`src/rtl/systolic_array_ctrl.sv`:
```
// systolic_array_ctrl
// Sequences an N x N systolic array run: clears the PE accumulators, fetches
// k_len operand vectors, applies the diagonal skew on the array edges, waits
// for the wavefront to drain and then pulses done.
//
// state   | meaning
// --------+--------------------------------------------------------------
// S_IDLE  | waiting for start; all strobes low
// S_CLEAR | one cycle of pe_clear
// S_FEED  | fetch_en high, fetch_idx walks 0..k_lat-1
// S_DRAIN | down-counter lets the last operands propagate through the array
// S_DONE  | one-cycle done pulse

module systolic_array_ctrl #(
    parameter  int DATA_WIDTH = 16,
    parameter  int N          = 4,
    parameter  int K_MAX      = 16,
    parameter  int PE_LAT     = 2,
    localparam int K_W        = $clog2(K_MAX + 1)
) (
    input  logic                    clk,
    input  logic                    reset,
    input  logic                    start,
    input  logic [K_W-1:0]          k_len,
    output logic                    fetch_en,
    output logic [K_W-1:0]          fetch_idx,
    input  logic [N*DATA_WIDTH-1:0] a_col_in,
    input  logic [N*DATA_WIDTH-1:0] b_row_in,
    output logic [N*DATA_WIDTH-1:0] edge_a,
    output logic [N*DATA_WIDTH-1:0] edge_b,
    output logic                    pe_clear,
    output logic                    busy,
    output logic                    done
);

    // Drain length: the last operand needs 2*(N-1) skew/propagation cycles to
    // reach the far corner PE, plus the buffer and edge register stages and
    // the PE latency.
    localparam int D   = 2 * N + PE_LAT;
    localparam int D_W = $clog2(D + 1);

    typedef enum logic [2:0] {
        S_IDLE,
        S_CLEAR,
        S_FEED,
        S_DRAIN,
        S_DONE
    } state_t;

    state_t         state;
    state_t         state_nxt;
    logic [K_W-1:0] k_lat;
    logic [D_W-1:0] drain_cnt;
    logic           valid_q;
    logic           feed_last;

    assign feed_last = (fetch_idx == (k_lat - K_W'(1)));

    // State register.
    always_ff @(posedge clk) begin
        if (reset) state <= S_IDLE;
        else       state <= state_nxt;
    end

    // Next-state logic.
    always_comb begin
        state_nxt = state;
        case (state)
            S_IDLE:  if (start) state_nxt = S_CLEAR;
            S_CLEAR: state_nxt = (k_lat == '0) ? S_DRAIN : S_FEED;
            S_FEED:  if (feed_last) state_nxt = S_DRAIN;
            S_DRAIN: if (drain_cnt == '0) state_nxt = S_DONE;
            S_DONE:  state_nxt = S_IDLE;
            default: state_nxt = S_IDLE;
        endcase
    end

    // Moore outputs decoded from the current state.
    always_comb begin
        fetch_en = (state == S_FEED);
        pe_clear = (state == S_CLEAR);
        busy     = (state != S_IDLE);
        done     = (state == S_DONE);
    end

    // Latch the inner dimension on an accepted start, clamped to K_MAX.
    always_ff @(posedge clk) begin
        if (reset) begin
            k_lat <= '0;
        end else if ((state == S_IDLE) && start) begin
            k_lat <= (k_len > K_W'(K_MAX)) ? K_W'(K_MAX) : k_len;
        end
    end

    // Fetch index: zeroed in CLEAR, steps during FEED, holds the last index afterwards.
    always_ff @(posedge clk) begin
        if (reset) begin
            fetch_idx <= '0;
        end else if (state == S_CLEAR) begin
            fetch_idx <= '0;
        end else if ((state == S_FEED) && !feed_last) begin
            fetch_idx <= fetch_idx + K_W'(1);
        end
    end

    // Drain timer: loaded on entry to DRAIN, terminal count at zero.
    always_ff @(posedge clk) begin
        if (reset) begin
            drain_cnt <= '0;
        end else if ((state_nxt == S_DRAIN) && (state != S_DRAIN)) begin
            drain_cnt <= D_W'(D - 1);
        end else if ((state == S_DRAIN) && (drain_cnt != '0)) begin
            drain_cnt <= drain_cnt - D_W'(1);
        end
    end

    // Buffer read data is valid one cycle after the fetch strobe.
    always_ff @(posedge clk) begin
        if (reset) valid_q <= 1'b0;
        else       valid_q <= fetch_en;
    end

    // Skew chains: lane i gets a capture stage plus i delay stages. Non-valid
    // cycles load zeros so idle PE products are +0.
    for (genvar i = 0; i < N; i++) begin : g_lane
        logic [DATA_WIDTH-1:0] a_stg [0:i];
        logic [DATA_WIDTH-1:0] b_stg [0:i];

        // Capture on valid, then shift down the lane.
        always_ff @(posedge clk) begin
            if (reset) begin
                for (int s = 0; s <= i; s++) begin
                    a_stg[s] <= '0;
                    b_stg[s] <= '0;
                end
            end else begin
                a_stg[0] <= valid_q ? a_col_in[i*DATA_WIDTH +: DATA_WIDTH] : '0;
                b_stg[0] <= valid_q ? b_row_in[i*DATA_WIDTH +: DATA_WIDTH] : '0;
                for (int s = 1; s <= i; s++) begin
                    a_stg[s] <= a_stg[s-1];
                    b_stg[s] <= b_stg[s-1];
                end
            end
        end

        assign edge_a[i*DATA_WIDTH +: DATA_WIDTH] = a_stg[i];
        assign edge_b[i*DATA_WIDTH +: DATA_WIDTH] = b_stg[i];
    end

endmodule

```
`config.mk`:
```
export PLATFORM = ihp-sg13g2
export DESIGN_NAME = systolic_array_ctrl
export DESIGN_NICKNAME = d
export VERILOG_FILES = /design/src/rtl/systolic_array_ctrl.sv
export SDC_FILE = /design/constraint.sdc
export NUM_CORES = 1
export LEC_CHECK = 0
export BUFFER_PORTS_ARGS = -buffer_cell sg13g2_buf_2
export CORE_MARGIN = 25
export CORE_UTILIZATION = 53
export CTS_BUF_LIST = sg13g2_buf_16
export CTS_CLUSTER_DIAMETER = 200
export CTS_CLUSTER_SIZE = 7
export DETAILED_ROUTE_END_ITERATION = 10
export PLACE_DENSITY = 0.81
export SLEW_MARGIN = 20
export SYNTH_ARGS = -nofsm -noshare
export SYNTH_HDL_FRONTEND = slang
export SYNTH_SLANG_ARGS = --single-unit
```
`constraint.sdc`:
```
create_clock -name clk -period 1.4 [get_ports clk]
set_clock_uncertainty 0.15 [all_clocks]
set_input_delay 0.07 -clock clk [delete_from_list [all_inputs] [get_ports clk]]
set_output_delay 0.07 -clock clk [all_outputs]
set_load 0.05 [all_outputs]
```
; Yosys cells after proc, flatten, opt, wreduce, memory -nomap -nowiden
; Memory sizes are Yosys's and may differ from the RTL's.
; Index checks and enable logic that the tools add are counted.
; W data, S select, Z words.
[word_totals]
ff_bits = 18
mem_bits_rw = 320
output_inout_bits = 137
word_cells = 99
n_memories = 8
[classes]
addsub = 3
n_lt_le_gt_ge = 1
n_eq_ne = 7
mux = 41
n_bitwise = 18
n_reduce_logical = 15
[memory_table]
columns = name, words, width, rd, rd_ports_with_merged_regs, wr, line
row1 = g_lane[3].a_stg, 4, 16, 4, 0, 4, 126  ; logic [DATA_WIDTH-1:0] a_stg [0:i];
row2 = g_lane[3].b_stg, 4, 16, 4, 0, 4, 127  ; logic [DATA_WIDTH-1:0] b_stg [0:i];
row3 = g_lane[2].a_stg, 3, 16, 3, 0, 3, 126
row4 = g_lane[2].b_stg, 3, 16, 3, 0, 3, 127
row5 = g_lane[1].a_stg, 2, 16, 2, 0, 2, 126
row6 = g_lane[1].b_stg, 2, 16, 2, 0, 2, 127
row7 = 2 more memories, --, --, --, --, --, --
[op_table]
columns = cell, n
row1 = $mux W16, 28
row2 = $reduce_or A16 Y1, 2
row3 = $or A1 B1 Y1, 18
row4 = $pmux W3 S4, 1
row5 = $eq A3 B2 Y1 const B, 3
row6 = $mux W3, 3
row7 = $mux W4, 2
row8 = $mux W1, 6
row9 = $add A5 B1 Y5 const B, 1
row10 = $eq A5 B5 Y1, 1
row11 = $gt A5 B5 Y1 const B, 1
row12 = $logic_not A5 Y1, 1
row13 = $mux W5, 1
row14 = $sub A5 B1 Y5 const B, 1
row15 = $logic_and A1 B1 Y1, 4
row16 = $logic_not A4 Y1, 1
row17 = $reduce_bool A4 Y1, 1
row18 = $reduce_or A2 Y1, 2
row19 = $sub A4 B1 Y4 const B, 1
row20 = $eq A3 B1 Y1 const B, 1
row21 = $eq A3 B3 Y1 const B, 1
row22 = $logic_not A3 Y1, 1
row23 = $ne A3 B2 Y1 const B, 1
row24 = $reduce_bool A3 Y1, 1
row25 = other kinds (2), 2

; Longest topological paths before layout
; Gate-level depths: netlist (run 1).
[depth]
ltp_word = 7
depth_mapped = 9
mapped_depth_nobuf = 7

; Worst setup path before layout (run 1)
; Ideal clock, no wire load.
[synth_path]
kind = reg2reg
startpoint = register fetch_idx[0]
endpoint = register fetch_idx[4]
t_arrival_ns = 1.174
required_time_ns = 1.128
setup_slack_ns = -0.046
stages_incl_launch_ff = 9
period_less_slack_ns = 1.446
path_cell_list = dfrbpq_1 > buf_2 > inv_1 > nor4_1 > or4_1 > nand3_1 > buf_4 > nand3_1 > mux2_1
[synth_between]
elab_chain_len = 3
word_cells_on_any_way = 4
cone_classes = 1 x add/sub / 1 x eq/ne / 2 x reduce/logical
[synth_lines]
columns = item, line
row1 = start: declaration, 26  ; output logic [K_W-1:0] fetch_idx,
row2 = start signal: assignment, 102  ; fetch_idx <= fetch_idx + K_W'(1);
row3 = "parallel branches: the longest is 3 deep, another holds $add A5 B1 Y5", --
; Several ways; the timed one is not identified.
; A chain may end at the register's enable or synchronous reset.

; Final worst setup path (run 1)
[layout_path]
startpoint = register k_lat[3]
endpoint = register drain_cnt[2]
[layout_between]
elab_chain_len = 7
word_cells_on_any_way = 9
cone_classes = 1 x add/sub / 2 x eq/ne / 3 x mux / 3 x reduce/logical
[layout_lines]
columns = item, line
row1 = start: declaration, 52  ; logic [K_W-1:0] k_lat;
row2 = start signal: assignment, 91  ; k_lat <= (k_len > K_W'(K_MAX)) ? K_W'(K_MAX) : k_len;
row3 = $sub A5 B1 Y5, 57  ; assign feed_last = (fetch_idx == (k_lat - K_W'(1)));
row4 = $eq A5 B5 Y1, 57
row5 = $mux W3, 71  ; S_FEED: if (feed_last) state_nxt = S_DRAIN;
row6 = $pmux W3 S4 *, 68  ; case (state)
row7 = $eq A3 B2 Y1 *, 110  ; end else if ((state_nxt == S_DRAIN) && (state != S_DRAIN)) begin
row8 = $logic_and A1 B1 Y1 *, 110
row9 = $reduce_or A2 Y1 (no source line) *, --
row10 = end signal: assignment, 111  ; drain_cnt <= D_W'(D - 1);
row11 = end signal: assignment, 113  ; drain_cnt <= drain_cnt - D_W'(1);
row12 = end: declaration, 53  ; logic [D_W-1:0] drain_cnt;
; Every way passes the cells marked *; elsewhere a longest branch is shown, timed or not.

==> flow_summary.yaml, run 1 <==
sta:
  drv_slew: 0
  drv_fanout: 0
  setup_tns_ps: 0
  hold-worst-slack_ps: 102
  fmax_mhz: 719
  max-slew-margin-rel: 0.904
  period_minus_slack_ps: 1390
  fin_crit_sh: 0.993
  hold_viol_final: 0
  setup_viol: 0
  tightest_slew_ps: 240
  rsz0062_at_grt: "true"
worst_hold_path:
  hold_path_depth: 1
  hold_path_end: "g_lane[3].a_stg[1][11]"
  min-delay-path-class: "reg -> reg"
  hp-start: "g_lane[3].a_stg[0][11]"
job:
  maxCapViolCount: 0
floorplanning:
  die-area_um2: 63300
  row_count: 52
  io_pins: 273
  initial_utilization: 0.545
  die_h_um: 252
  tapCellCount: 0
  core_area_um2: 39500
  die_x_um: 252
critical_path:
  cp_max_fo: 3
  endpoint_kind: "flop"
  r2r_start: "k_lat[3]"
  ff2ff_path_depth: 7
  cp_data_arrival_time_ps: 1370
  r2r_slack_ps: 10
  worstSetupPathType: "reg -> reg"
  start_kind: "flop"
  r2r-end: "drain_cnt[2]"
  cp_data_required_time_ps: 1380
finish:
  area.growth.synth_to_final_pct: 45.9
  layout_commonest_cell: "tiehi"
  layout.nets: 1797
  fin_util: 0.795
  final_cells: 1672
  diodes: 0
  fill_cells: 1315
  final_area_um2: 31400
  mostFrequentLayoutCells: "tiehi (338), dfrbpq_1 (330), buf_2 (290), nor2b_1 (193)"
  drive_above_1_share: 0.225
global_route:
  grt_overflow: 0
  grt_pass1_vias: 8069
  antenna_found_initial: 1
  grt_pass1_wl_um: 66500
  grt_max_degree: 9
  grt_use_total: 0.0953
detailed_routing:
  drtAntennaViolNets: 0
  drcViolationCount: 0
  routed_via_density: 4.75
  dr.pass1.iters: 4
  vias: 7947
  routed_wl_um: 46500
  drt-initial-drc-count: 538
  wl_per_cell_um: 27.8
clock_network:
  clock-sinks: 338
  cts_tree: "done"
  clkLatencyLatePin_ps: 270
  cts_made_buffers: 58
  clockBufferDepth: 3
  cts-root-buf: "buf_16"
  htreeDepth: 3
  path_clk_slew_ps: 20
pwr:
  power_density_nw_per_um2: 774
  ir_drop_mv: 12.5
  leakagePower_nw: 806
logic_synthesis:
  avgSynthCellArea_um2: 24.2
  synth_ff_type: "dfrbpq_1"
  synth_warnings: 3
  synth_area_um2: 21500
  yosysSeqAreaShare: 0.768
  synth_cell_types: 31
  syn_inst: 892
  ys_seq_elements: 338
outcome:
  status: "finished, final reports clean"
place:
  io_buffers: 272
  hpwl_um: 28600
  postPlaceCellArea_um2: 26100
  gp_congestion: 0.562
  dp_cells: 1455
[metrics by stage]
step | power [mW] | setup WS [ps]
floorplan | 13.9 | 21.4
global placement | 14.2 | 68.3
detailed placement | 14.2 | -48.2
CTS | 24.2 | 5.11
global route | 24.9 | -105
finish | 24.3 | 9.61
[state kept, by name (all words and copies together), names as in the netlist]
| signal | flops |
|---|---|
| drain_cnt | 4 |
| fetch_idx | 5 |
| g_lane.a_stg | 160 |
| g_lane.b_stg | 160 |
| k_lat | 5 |
| state | 3 |
| valid_q | 1 |
[repair_timing]
item | 4_1_cts | 5_1_grt
resized for setup | 2 | 12
setup buffers | 4 | 8
pin swaps | 2 | 8
setup endpoints to repair | 6 | 10
hold buffers | 135 | 0
hold endpoints to repair | 139 | 0
[worst max-delay path by stage]
stage | start | endpoint | cells past startpoint
3_5_place_dp | k_lat[0] | fetch_idx[0] | 7
5_1_grt | k_lat[3] | fetch_idx[0] | 8
4_1_cts | k_lat[2] | fetch_idx[0] | 7
3_3_place_gp | k_lat[0] | fetch_idx[1] | 7
6_report | k_lat[3] | drain_cnt[2] | 7
2_1_floorplan | fetch_idx[3] | fetch_idx[4] | 7
[logic make-up (layout without fill, tap and decap cells)]
kind of cell	Yosys count	in the layout	synth area share
other	1	338	0.000337
XOR/XNOR	5	5	0.00337
buffers and inverters	124	567	0.0466
AO/OA/AOI/OAI	21	21	0.00960
multiplexers	2	2	0.00168
flip-flops	338	338	0.768
AND/OR/NAND/NOR	401	401	0.170
[synth_stat cells (3+ instances only)]
master,instances,area share
a21oi_1,11,0.0046
or2_1,3,0.0013
nor3_1,5,0.0021
nand3b_1,4,0.0024
nand2_1,9,0.0030
nor2_1,18,0.0061
nand2b_1,5,0.0021
and2_1,135,0.057
xnor2_1,3,0.0020
o21ai_1,7,0.0029
inv_1,13,0.0033
nor4_1,7,0.0035
nand3_1,10,0.0042
buf_1,103,0.035
a221oi_1,3,0.0020
dfrbpq_1,338,0.77
nand4_1,3,0.0015
nor2b_1,194,0.082
[cell type report]
type	count	area, µm²	area share
clock buffers	66	2990	0.0952
clock inverters	5	27.2	0.000866
inverters	13	72.6	0.00231
multi-input cells	429	4020	0.128
flip-flops and latches	338	16600	0.527
tie cells	338	2450	0.0780
repair buffers	483	5310	0.169
[report_power, final]
part	total [mW]	switching, mW	internal, mW
clock	9.91	3.06	6.85
sequential	13.4	0.0568	13.3
combinational	1.08	0.567	0.509
[critical path, stage by stage, from the launching register on]
cell,delay (ps)
dfrbpq_2,200
buf_2,90
xnor2_1,150
nand3b_1,130
nand3_1,120
and3_2,140
or2_1,130
a221oi_1,150
[layer usage]
| metal | vias up | routed length, µm | GRT usage |
|---|---|---|---|
| Metal1 | 4207 | - | - |
| Metal2 | 3544 | 28900 | 0.278 |
| Metal3 | 194 | 15800 | 0.114 |
| Metal5 | - | 5 | 0 |
| Metal4 | 2 | 1700 | 0.00701 |
(Power assumes the default switching activity.)
==> inputs of run 2 (changes only) <==
PLACE_DENSITY = 0.86   (was 0.81)
==> run 2 against run 1 <==
Net effect:
- worst setup slack better by 21 ps
- highest routed layer is now Metal4
- non-clock buffer count up 5
- sequential share of layout area about the same
- critical path depth unchanged
- first-iteration DRC count up 13%
- sequential power about the same
- clock power up 0.8%
- sequential cell count unchanged
- core utilization about the same
- fmax up 1.6%
- combinational power about the same
- die area unchanged
==> flow_summary.yaml, run 2 (synthesis results as in run 1) <==
critical_path:
  cp_data_arrival_time_ps: 1350
  cp_data_required_time_ps: 1390
  start_kind: "primary input"
  endpoint_kind: "flop"
  worstSetupPathType: "in -> reg"
  cp_max_fo: 8
global_route:
  antenna_found_initial: 1
  grt_overflow: 0
  grt_use_total: 0.105
  grt_pass1_vias: 8380
  grt_max_degree: 9
  grt_pass1_wl_um: 72200
detailed_routing:
  drt-initial-drc-count: 608
  dr.pass1.iters: 5
  highest_layer: "Metal4"
  wl_metal2_um: 30600
  drtAntennaViolNets: 0
  drcViolationCount: 0
  metal3WireLength_um: 17400
  vias: 8381
  wl_per_cell_um: 30.5
  route.metal4.wl_um: 3090
  routed_via_density: 5.00
  routed_wl_um: 51100
clock_network:
  cts_made_buffers: 58
  path_clk_slew_ps: 30
  htreeDepth: 3
  clock-sinks: 338
  cts_tree: "done"
  clockBufferDepth: 3
  cts-root-buf: "buf_16"
  clkLatencyLatePin_ps: 280
finish:
  layout_commonest_cell: "tiehi"
  mostFrequentLayoutCells: "tiehi (338), dfrbpq_1 (329), buf_2 (283), nor2b_1 (194)"
  area.growth.synth_to_final_pct: 45.8
  layout.nets: 1802
  diodes: 0
  final_cells: 1677
  top_regs: "g_lane.a_stg: 160 flops, g_lane.b_stg: 160 flops"
  drive_above_1_share: 0.219
  fill_cells: 1260
floorplanning:
  tapCellCount: 0
  row_count: 52
  die_h_um: 252
  io_pins: 273
  die-area_um2: 63300
  core_area_um2: 39500
  initial_utilization: 0.545
  die_x_um: 252
place:
  dp_cells: 1461
  place_ws_ps: -8.08
  io_buffers: 272
  hpwl_um: 29600
  gp_congestion: 0.569
outcome:
  status: "finished, final reports clean"
sta:
  hold-worst-slack_ps: 98.8
  drv_fanout: 0
  drv_slew: 0
  fin_crit_sh: 0.978
  fmax_mhz: 730
  period_minus_slack_ps: 1370
  hold_viol_final: 0
  timing.final.ws_setup_ps: 31.0
  max-slew-margin-rel: 0.904
  tightest_slew_ps: 242
  setup_viol: 0
worst_hold_path:
  min-delay-path-class: "reg -> reg"
pwr:
  power_density_nw_per_um2: 778
  ir_drop_mv: 11.5
  leakagePower_nw: 815
job:
  maxCapViolCount: 0
-- run 2: final cells by class --
class / instances / area [µm²] / area share
timing repair buffer: 488 / 5290 / 0.168
multi-input combinational: 429 / 4010 / 0.128
tie: 338 / 2450 / 0.0781
clock inverter: 5 / 27.2 / 0.000866
inverter: 13 / 72.6 / 0.00231
clock buffer: 66 / 2990 / 0.0953
sequential: 338 / 16600 / 0.527
-- run 2: final timing paths --
| kind | slack, ps | from | cells after the start | endpoint |
|---|---|---|---|---|
| setup reg to reg | 50 | k_lat[2] | 7 | fetch_idx[0] |
| hold / removal | 100 | g_lane[3].b_stg[2][1] | 1 | g_lane[3].b_stg[3][1] |
| hold reg to reg | 100 | g_lane[3].b_stg[2][1] | 1 | g_lane[3].b_stg[3][1] |
| setup / recovery | 30 | reset | 7 | g_lane[1].b_stg[0][5] |
-- run 2: per-stage QoR --
stage / util / setup TNS (ps) / area (µm²) / power (mW)
floorplan: - / 0 / 24000 / 13.9
global placement: 0.660 / 0 / 26100 / 14.2
detailed placement: 0.660 / -8.08 / 26100 / 14.2
CTS: 0.792 / 0 / 31300 / 24.3
global route: 0.795 / -124 / 31400 / 25.0
finish: 0.795 / 0 / 31400 / 24.4
-- run 2: per-layer routing --
layer	up-vias	GRT usage
Metal4	0	0.0144
Metal5	-	0
Metal3	295	0.124
Metal2	3866	0.304
Metal1	4220	-
-- run 2: power by group --
part           internal [mW]  switching [mW]
registers               13.3          0.0605
clock network           6.85            3.14
logic                  0.501           0.584
-- run 2: what timing repair did --
action,CTS,global route
setup buffers,1,9
hold buffers,135,0
pin swaps,1,6
cloned,0,0
resized for setup,1,11
endpoints found under the setup margin,3,19
hold endpoints to repair,136,0
-- run 2: worst max-delay path: stages --
cell and delay, ps:
dlygate4sd3_1 370, buf_2 130, nor2b_1 120, buf_4 160, buf_2 150, buf_1 180, and2_1 180
